--- config.mk ---
export PLATFORM = asap7
export DESIGN_NAME = mul_ctrl
export DESIGN_NICKNAME = d
export VERILOG_FILES = /design/src/rtl/mul_ctrl.sv
export SDC_FILE = /design/constraint.sdc
export NUM_CORES = 1
export LEC_CHECK = 0
export ABC_AREA = 1
export ABC_CLOCK_PERIOD_IN_PS = 658
export BUFFER_PORTS_ARGS = -buffer_cell BUFx2_ASAP7_75t_R
export CAP_MARGIN = 10
export CORE_UTILIZATION = 55
export CORNER = TC
export DETAILED_ROUTE_END_ITERATION = 6
export GPL_TIMING_DRIVEN = 0
export PLACE_DENSITY = 0.88
export RECOVER_POWER = 100
export SLEW_MARGIN = 10
export SYNTH_ARGS = -nofsm -noshare
export SYNTH_HDL_FRONTEND = slang
export SYNTH_SLANG_ARGS = --single-unit
--- constraint.sdc ---
# times in ps, capacitances in fF
create_clock -name clk -period 658 [get_ports clk]
set_input_delay 98.7 -clock clk [delete_from_list [all_inputs] [get_ports clk]]
set_output_delay 98.7 -clock clk [all_outputs]
set_load 5 [all_outputs]
--- src/rtl/mul_ctrl.sv ---
// mul_ctrl: runs one M-extension multiply at a time through the 34-cycle Booth
// multiplier, formats the 64-bit result and returns it over a valid/ready port.
module mul_ctrl #(
    parameter bit FAST_ZERO = 1'b1
) (
    input  logic         clk,
    input  logic         rst,
    input  logic         req_valid,
    output logic         req_ready,
    input  logic [2:0]   req_op,
    input  logic [63:0]  req_rs1,
    input  logic [63:0]  req_rs2,
    input  logic         flush,
    output logic         resp_valid,
    input  logic         resp_ready,
    output logic [63:0]  resp_data,
    output logic         mul_valid,
    output logic         mul_rs1_sign,
    output logic         mul_rs2_sign,
    output logic [63:0]  mul_rs1_data,
    output logic [63:0]  mul_rs2_data,
    input  logic         mul_ready,
    input  logic [127:0] mul_result
);

    typedef enum logic [1:0] {IDLE, BUSY, DRAIN, DONE} state_t;
    typedef enum logic [2:0] {
        OP_MUL    = 3'b000,
        OP_MULH   = 3'b001,
        OP_MULHSU = 3'b010,
        OP_MULHU  = 3'b011,
        OP_MULW   = 3'b100
    } op_t;

    state_t      state_q;
    op_t         op_q;
    op_t         op_d;
    logic        reqReady_q;
    logic        respValid_q;
    logic        mulValid_q;
    logic        rs1Sign_q;
    logic        rs2Sign_q;
    logic        rs1Sign_d;
    logic        rs2Sign_d;
    logic [63:0] respData_q;
    logic [63:0] rs1Data_q;
    logic [63:0] rs2Data_q;
    logic [63:0] rs1Data_d;
    logic [63:0] rs2Data_d;
    logic [63:0] result_d;
    logic        zeroOperand_d;

    // Unused encodings 101-111 fall through to plain MUL.
    always_comb begin
        op_d          = OP_MUL;
        rs1Data_d     = req_rs1;
        rs2Data_d     = req_rs2;
        rs1Sign_d     = 1'b1;
        rs2Sign_d     = 1'b1;
        zeroOperand_d = (req_rs1 == 64'd0) || (req_rs2 == 64'd0);
        case (req_op)
            3'b001: op_d = OP_MULH;
            3'b010: begin
                op_d      = OP_MULHSU;
                rs2Sign_d = 1'b0;
            end
            3'b011: begin
                op_d      = OP_MULHU;
                rs1Sign_d = 1'b0;
                rs2Sign_d = 1'b0;
            end
            3'b100: begin
                op_d          = OP_MULW;
                rs1Data_d     = {{32{req_rs1[31]}}, req_rs1[31:0]};
                rs2Data_d     = {{32{req_rs2[31]}}, req_rs2[31:0]};
                zeroOperand_d = (req_rs1[31:0] == 32'd0) || (req_rs2[31:0] == 32'd0);
            end
            default: ;
        endcase
    end

    always_comb begin
        result_d = mul_result[63:0];
        case (op_q)
            OP_MULH, OP_MULHSU, OP_MULHU: result_d = mul_result[127:64];
            OP_MULW: result_d = {{32{mul_result[31]}}, mul_result[31:0]};
            default: ;
        endcase
    end

    // mul_valid must stay high through DRAIN: the multiplier only counts while
    // valid, so dropping it early would leave a stale count for the next op.
    always_ff @(posedge clk) begin
        if (rst) begin
            state_q     <= IDLE;
            op_q        <= OP_MUL;
            reqReady_q  <= 1'b1;
            respValid_q <= 1'b0;
            respData_q  <= 64'd0;
            mulValid_q  <= 1'b0;
            rs1Sign_q   <= 1'b0;
            rs2Sign_q   <= 1'b0;
            rs1Data_q   <= 64'd0;
            rs2Data_q   <= 64'd0;
        end else begin
            case (state_q)
                IDLE: begin
                    if (req_valid && !flush) begin
                        op_q       <= op_d;
                        rs1Data_q  <= rs1Data_d;
                        rs2Data_q  <= rs2Data_d;
                        rs1Sign_q  <= rs1Sign_d;
                        rs2Sign_q  <= rs2Sign_d;
                        reqReady_q <= 1'b0;
                        if (FAST_ZERO && zeroOperand_d) begin
                            respData_q  <= 64'd0;
                            respValid_q <= 1'b1;
                            state_q     <= DONE;
                        end else begin
                            mulValid_q <= 1'b1;
                            state_q    <= BUSY;
                        end
                    end
                end
                BUSY: begin
                    if (mul_ready) begin
                        mulValid_q <= 1'b0;
                        if (flush) begin
                            reqReady_q <= 1'b1;
                            state_q    <= IDLE;
                        end else begin
                            respData_q  <= result_d;
                            respValid_q <= 1'b1;
                            state_q     <= DONE;
                        end
                    end else if (flush) begin
                        state_q <= DRAIN;
                    end
                end
                DRAIN: begin
                    if (mul_ready) begin
                        mulValid_q <= 1'b0;
                        reqReady_q <= 1'b1;
                        state_q    <= IDLE;
                    end
                end
                DONE: begin
                    if (flush || resp_ready) begin
                        respValid_q <= 1'b0;
                        reqReady_q  <= 1'b1;
                        state_q     <= IDLE;
                    end
                end
                default: state_q <= IDLE;
            endcase
        end
    end

    assign req_ready    = reqReady_q;
    assign resp_valid   = respValid_q && !flush;
    assign resp_data    = respData_q;
    assign mul_valid    = mulValid_q;
    assign mul_rs1_sign = rs1Sign_q;
    assign mul_rs2_sign = rs2Sign_q;
    assign mul_rs1_data = rs1Data_q;
    assign mul_rs2_data = rs2Data_q;

endmodule

==> flow_metrics.tcl, run 1 <==
set metrics [dict create \
    run_status "finished clean" \
    cts_resized 0 \
    die-width_um 18.8 \
    max_freq_mhz 2920 \
    areaGrowthSynthToFinish_pct 26.9 \
    hold_class "input pin to register" \
    synth_area_leaders "DFFHQNx1 38%, OA21x2 13%, NAND2x1 6.3%, INVx1 6.1%, AOI21x1 5.4%" \
    switching_share_pct 36.1 \
    dpl.hpwl_um 3430 \
    root_buffer "BUFx4" \
    cts_hold_buf 0 \
    switching_power_mw 0.486 \
    hold_viol 0 \
    slowest_delay_ps 74 \
    final_common_cell "BUFx2" \
    rrSetupSlack_ps 315 \
    path_cells "AND2x2 > INVx1 > AOI21x1 > NAND2x1 > AOI21x1 > BUFx2 > BUFx2 > NAND2x1 > AOI21x1" \
    r2r_start "state_q[0]" \
    ant_nets 0 \
    coreArea_um2 275 \
    postCtsSetupRepairBufs 0 \
    clock_latency_ps 95 \
    min_period_ps 343 \
    powerDensity_nw_per_um2 6860 \
    final_cell_mix "560 x BUFx2, 215 x INVx1, 202 x DFFHQNx1" \
    route.detailed.drc 0 \
    ys_warn_count 1 \
    finalSetupViolations 0 \
    dr_total_vias 13100 \
    die_h_um 18.8 \
    initial_core_util_pct 56.2 \
    synth-seq-area-share_pct 38.1 \
    finalMaxSlewViolations 0 \
    rsz0062_at_grt "false" \
    cts_tree "built" \
    tightest_slew_ps 85.5 \
    crit_start "state_q[0]" \
    yosysTopAreaCell "DFFHQNx1" \
    yosysTopAreaCellShare_pct 38.1 \
    grt_pass1_wl_um 6380 \
    pwr-share-comb_pct 42.7 \
    peakVddDrop_v 0.00403 \
    p_leak_nw 186 \
    timing.final.ws_setup_ps 315 \
    clk_pin_slew_worst_paths_ps 16 \
    crit_slowest_cell "DFFHQNx1" \
    max-slew-margin-rel_pct 73.3 \
    grt_pass1_vias 12900 \
    cp.arrival_ps 419 \
    pwr-share-clk_pct 21.6 \
    crit_path_max_fanout 10 \
    diodes 0 \
    ctsHtreeMaxLevel 1 \
    fill_cells 1479 \
    grt_max_degree 12 \
    layout-drive-gt1-share_pct 50.6 \
    synth-seq-cells 202 \
    io_pins 462 \
    worstHoldStart "req_rs1[1]" \
    nets 2027 \
    fin_skew_ps 5.74 \
    synth_nets 1540 \
    fin_setup_tns_ps 0 \
    grt.total_usage_pct 14.0 \
    dr.first_iter.drc_count 248 \
    avgSynthCellArea_um2 0.121 \
    die-area_um2 352 \
    critPathKind "register to register" \
    cp-start-kind "register" \
    post-place-ws_ps 295 \
    wirelength_um 4230 \
    pwr-share-seq_pct 35.7 \
    max_cap_violations 0 \
    critPathMostFrequentCell "AOI21x1" \
    wl_per_cell_um 2.23 \
    dr.pass1.iters 4 \
    power_mw 1.34 \
    post_drt_via_cell_ratio 6.93 \
    place.gp.congestion 0.604 \
    rows 61 \
    synth_cells 1275 \
    synth_area_um2 154 \
    timing.hold.ws_ps 27.5 \
    port_buffers 460 \
    clockBufferDepth 3 \
    ys_types 23 \
    p_int_mw 0.858 \
    fin_crit_sh_pct 52.1 \
    clock-sinks 202 \
    crit_path_end_kind "register" \
    required_ps 735 \
    overflow 0 \
    cts_made_buffers 25 \
]
-- path summary, 6_finish.rpt --
check / endpoint / depth (start not counted)
max: resp_data[11] / 9
min: mul_rs1_data[1] / 2
min reg2reg: respValid_q / 1
max reg2reg: resp_data[11] / 9
-- cell type report --
class	instances	area, um2	area share (%)
Buffer	100	7.45	3.80
Clock buffer	40	5.77	2.95
Clock inverter	1	0.0729	0.0372
Inverter	215	9.40	4.80
Multi-Input combinational cell	758	77.2	39.4
Sequential cell	202	58.9	30.1
Tap cell	122	3.56	1.82
Timing Repair Buffer	460	33.5	17.1
-- stage by stage --
step | cell area (um2) | cells | utilization [%]
CTS | 197 | 1898 | 71.8
floorplan | 154 | 1275 | -
global route | 196 | 1898 | 71.3
finish | 196 | 1898 | 71.3
detailed placement | 191 | 1857 | 69.7
global placement | 191 | 1857 | 69.7
-- routing by layer --
layer	global-route usage, %	wire [um]
M2	27.9	1280
M3	27.2	1860
M4	8.51	761
M5	5.77	322
M6	0	0
M7	0	0
-- kinds of logic (layout without fill, tap and decap cells) --
logic type	Yosys count	after routing	share of synthesized area, %
AOI/OAI and AO/OA	500	500	35.4
DFF	202	202	38.1
buffers and inverters	315	816	11.8
xor gates and xnor gates	1	1	0.104
and+or+nand+nor	257	257	14.6
-- worst max-delay path: cells and delay by family, from the launching register on --
kind	cells	cell delay, ps
buf+inv	3	112
flops	1	74
simple gates	3	73
compound gates	3	59
-- sequential cells by signal, summed over array words and instances, names as in the netlist --
register and flops:
mul_valid 1, mul_rs2_data 64, state_q 2, respValid_q 1
resp_data 64, mul_rs1_data 64, mul_rs1_sign 1, op_q 3
mul_rs2_sign 1, req_ready 1
-- cells in the mapped netlist (all sizes together) --
cell type,count
OR3,5
AOI211,1
OA21,194
DFFHQN,202
AND2,36
INV,215
NOR2,92
AOI21,72
AO21,68
OA211,67
BUF,100
NAND2,113
AND3,10
AOI221,1
AO221,32
OR4,1
OAI21,65
XOR2,1
-- power by group through the flow --
stage / registers [mW] / logic [mW] / clock network, mW
6_report: 0.480 / 0.574 / 0.291
2_1_floorplan: 0.490 / 0.443 / 0
4_1_cts: 0.481 / 0.583 / 0.291
5_1_grt: 0.482 / 0.595 / 0.303
3_5_place_dp: 0.493 / 0.580 / 0
3_3_place_gp: 0.492 / 0.577 / 0
Note: power is estimated with default switching activity, not from simulation.
==> run 2, diff against run 1 <==
Settings changed: ABC_AREA 1 to 0, ABC_CLOCK_PERIOD_IN_PS 658 to 300, CORE_UTILIZATION 55 to 46, PLACE_DENSITY 0.88 to 0.79.
Clock period 658 ps to 300 ps, I/O delays scaled along.
==> run 2 against run 1 <==
  * The run now ends with negative setup slack unresolved
  * Die area up 14%
  * Wire length up 4.2%
  * Clock power up 130%
  * Design area up 2.9%
  * Power up 51%
  * Sequential power up 83%
  * Register-to-register slack worse by 310 ps
  * Flip-flop and latch count unchanged
  * Worst hold slack worse by 22 ps
  * Largest cell class unchanged
  * Largest power group is now sequential cells
==> flow_metrics.tcl, run 2 <==
set metrics [dict create \
    violations "negative setup slack" \
    grt.total_usage_pct 12.6 \
    run_status "complete, but fails checks" \
    cp-start-kind "input pin" \
    r2r_cells 8 \
    port_buffers 459 \
    wl_per_cell_um 2.22 \
    cts_tree "built" \
    crit_end "resp_data[59]" \
    max_freq_mhz 3330 \
    synth_area_leaders "DFFHQNx1 39%, OA211x2 10%, OA21x2 9.2%, AO21x1 6.2%, INVx1 6.1%" \
    layout-drive-gt1-share_pct 62.8 \
    synth-seq-area-share_pct 39.5 \
    grt_max_degree 15 \
    fin_crit_sh_pct 100 \
    die-area_um2 401 \
    postCtsSetupRepairBufs 0 \
    yosysTopAreaCell "DFFHQNx1" \
    pwr-share-comb_pct 24.3 \
    grt_pass1_wl_um 6640 \
    post_drt_via_cell_ratio 6.93 \
    dpl.hpwl_um 3340 \
    reg2reg_to "resp_data[7]" \
    timing.hold.ws_ps 5.15 \
    crit_path_end_kind "register" \
    r2r_start "op_q[2]" \
    cts_made_buffers 25 \
    finalSetupViolations 1 \
    p_int_mw 1.48 \
    routed-wl-m4_um 682 \
    tightest_slew_ps 88.2 \
    fin_skew_ps 6.91 \
    crit_path_max_fanout 10 \
    place.gp.congestion 0.599 \
    synth_ff_type "DFFHQNx1" \
    finalMaxSlewViolations 0 \
    hold_viol 0 \
    cp.arrival_ps 381 \
    io_pins 462 \
    final_cell_area_um2 202 \
    ctsHtreeMaxLevel 1 \
    dr_total_vias 13800 \
    switching_power_mw 0.553 \
    max-slew-margin-rel_pct 72.4 \
    pwr-share-clk_pct 32.6 \
    yosysMostFrequentCell "INVx1" \
    initial_core_util_pct 46.6 \
    grt_pass1_vias 13100 \
    dr.pass1.iters 4 \
    clock-sinks 202 \
    clock_latency_ps 96 \
    post-route-util_pct 62.9 \
    die-width_um 20.0 \
    synth_area_um2 149 \
    crit_start "req_rs1[13]" \
    final_common_cell "BUFx2" \
    ys_warn_count 1 \
    required_ps 381 \
    rows 66 \
    final_cell_mix "675 x BUFx2, 206 x INVx1, 202 x DFFHQNx1" \
    rsz0062_at_grt "false" \
    timing.final.ws_setup_ps -0.0569 \
    ys_types 30 \
    pwr-share-seq_pct 43.1 \
    areaGrowthSynthToFinish_pct 35.1 \
    route.detailed.drc 0 \
    die_h_um 20.0 \
    dr.first_iter.drc_count 335 \
    coreArea_um2 320 \
    hold_class "input pin to register" \
    powerDensity_nw_per_um2 10100 \
    peakVddDrop_v 0.00337 \
    diodes 0 \
    wirelength_um 4400 \
    synth-seq-cells 202 \
    dpl-instance-area_um2 187 \
    synth_common_cells "207 x INVx1, 202 x DFFHQNx1, 135 x OA21x2" \
    rrSetupSlack_ps 8 \
    root_buffer "BUFx4" \
    yosysTopAreaCellShare_pct 39.5 \
    avgSynthCellArea_um2 0.121 \
    synth_nets 1499 \
    async_reset_ff_share_pct 0 \
    nets 2104 \
    synth_cells 1234 \
    worstHoldStart "req_rs2[3]" \
    clk_pin_slew_worst_paths_ps 16 \
    min_period_ps 300 \
    clockBufferDepth 3 \
    switching_share_pct 27.2 \
    ant_nets 0 \
    wl_m2_um 1480 \
    critPathKind "input pin to register" \
    max_cap_violations 0 \
    p_leak_nw 205 \
    wl_m3_um 1980 \
    overflow 0 \
]
run 2: cell types whose count changed in the layout (fill, tap and decap cells not counted), sizes merged, moves of 59 or more:
cell and delta:
BUF +128, NAND2 -109, AO21 +98, AOI21 -71, OA211 +67, OAI21 -64, OR2 +64, OA21 -59
run 2: logic make-up (layout without fill, tap and decap cells):
family	count (synthesis)	after routing	share of synthesized area, %
buffers and inverters	316	935	12.0
AND/OR/NAND/NOR	243	243	14.9
XOR/XNOR	1	1	0.107
flip-flops	202	202	39.5
AO/OA/AOI/OAI	472	472	33.6
run 2: metrics by stage:
stage / instances / power [mW] / setup TNS [ps] / worst slack [ps]
after floorplan: 1234 / 1.22 / -670 / -11.2
after global placement: 1825 / 1.36 / -5850 / -55.9
after detailed placement: 1825 / 1.37 / -6175 / -58.0
after CTS: 1952 / 2.03 / 0 / 0.770
after global routing: 1985 / 2.09 / 0 / 0.497
final: 1985 / 2.04 / -0.0569 / -0.0569
run 2: what timing repair did:
| action | CTS | global route |
|---|---|---|
| hold buffers | 87 | 33 |
| setup endpoints to repair | 91 | 41 |
| resized for setup | 4 | 1 |
| endpoints found under the hold margin | 84 | 33 |
run 2: cell type report:
| class | count | area, um2 |
|---|---|---|
| fill | 1604 | 119 |
| multi-input combinational | 716 | 72.3 |
| sequential | 202 | 58.9 |
| timing repair buffer | 579 | 42.2 |
| buffer | 108 | 9.07 |
| inverter | 207 | 9.07 |
| clock buffer | 41 | 6.17 |
| tap | 132 | 3.85 |
run 2: worst min path at each step:
stage | cells after the start | end | slack [ps]
2_1_floorplan | 1 | mul_valid | 48
3_3_place_gp | 2 | req_ready | 65
3_5_place_dp | 2 | req_ready | 67
4_1_cts | 3 | mul_rs2_data[14] | 0.09
5_1_grt | 3 | mul_rs2_data[3] | -0.7
6_report | 3 | mul_rs2_data[3] | 5
run 2: power groups by stage:
stage,Clock [mW],Sequential [mW],Combinational (mW)
3_5_place_dp,0,0.902,0.465
6_report,0.664,0.877,0.495
4_1_cts,0.670,0.877,0.486
5_1_grt,0.699,0.877,0.514
2_1_floorplan,0,0.901,0.315
3_3_place_gp,0,0.902,0.463
run 2: per-layer routing:
| metal | track usage (%) | vias to the layer above | share of wire (%) |
|---|---|---|---|
| M5 | 4.19 | 4 | 5.7 |
| M3 | 24.3 | 1120 | 45 |
| M7 | 0.112 | - | 0.091 |
| M6 | 0 | 2 | 0 |
| M2 | 26.5 | 6981 | 34 |
| M1 | - | 5377 | - |
| M4 | 6.85 | 281 | 15 |
run 2: critical path, cell delays in order:
cell     delay, ps
BUFx2           15
BUFx2           20
OR4x2           48
NOR2x1          15
AND4x1          37
AO221x1         35
AND5x1          56
BUFx12f         30
BUFx3           28
OA211x2         29
AO21x2          17
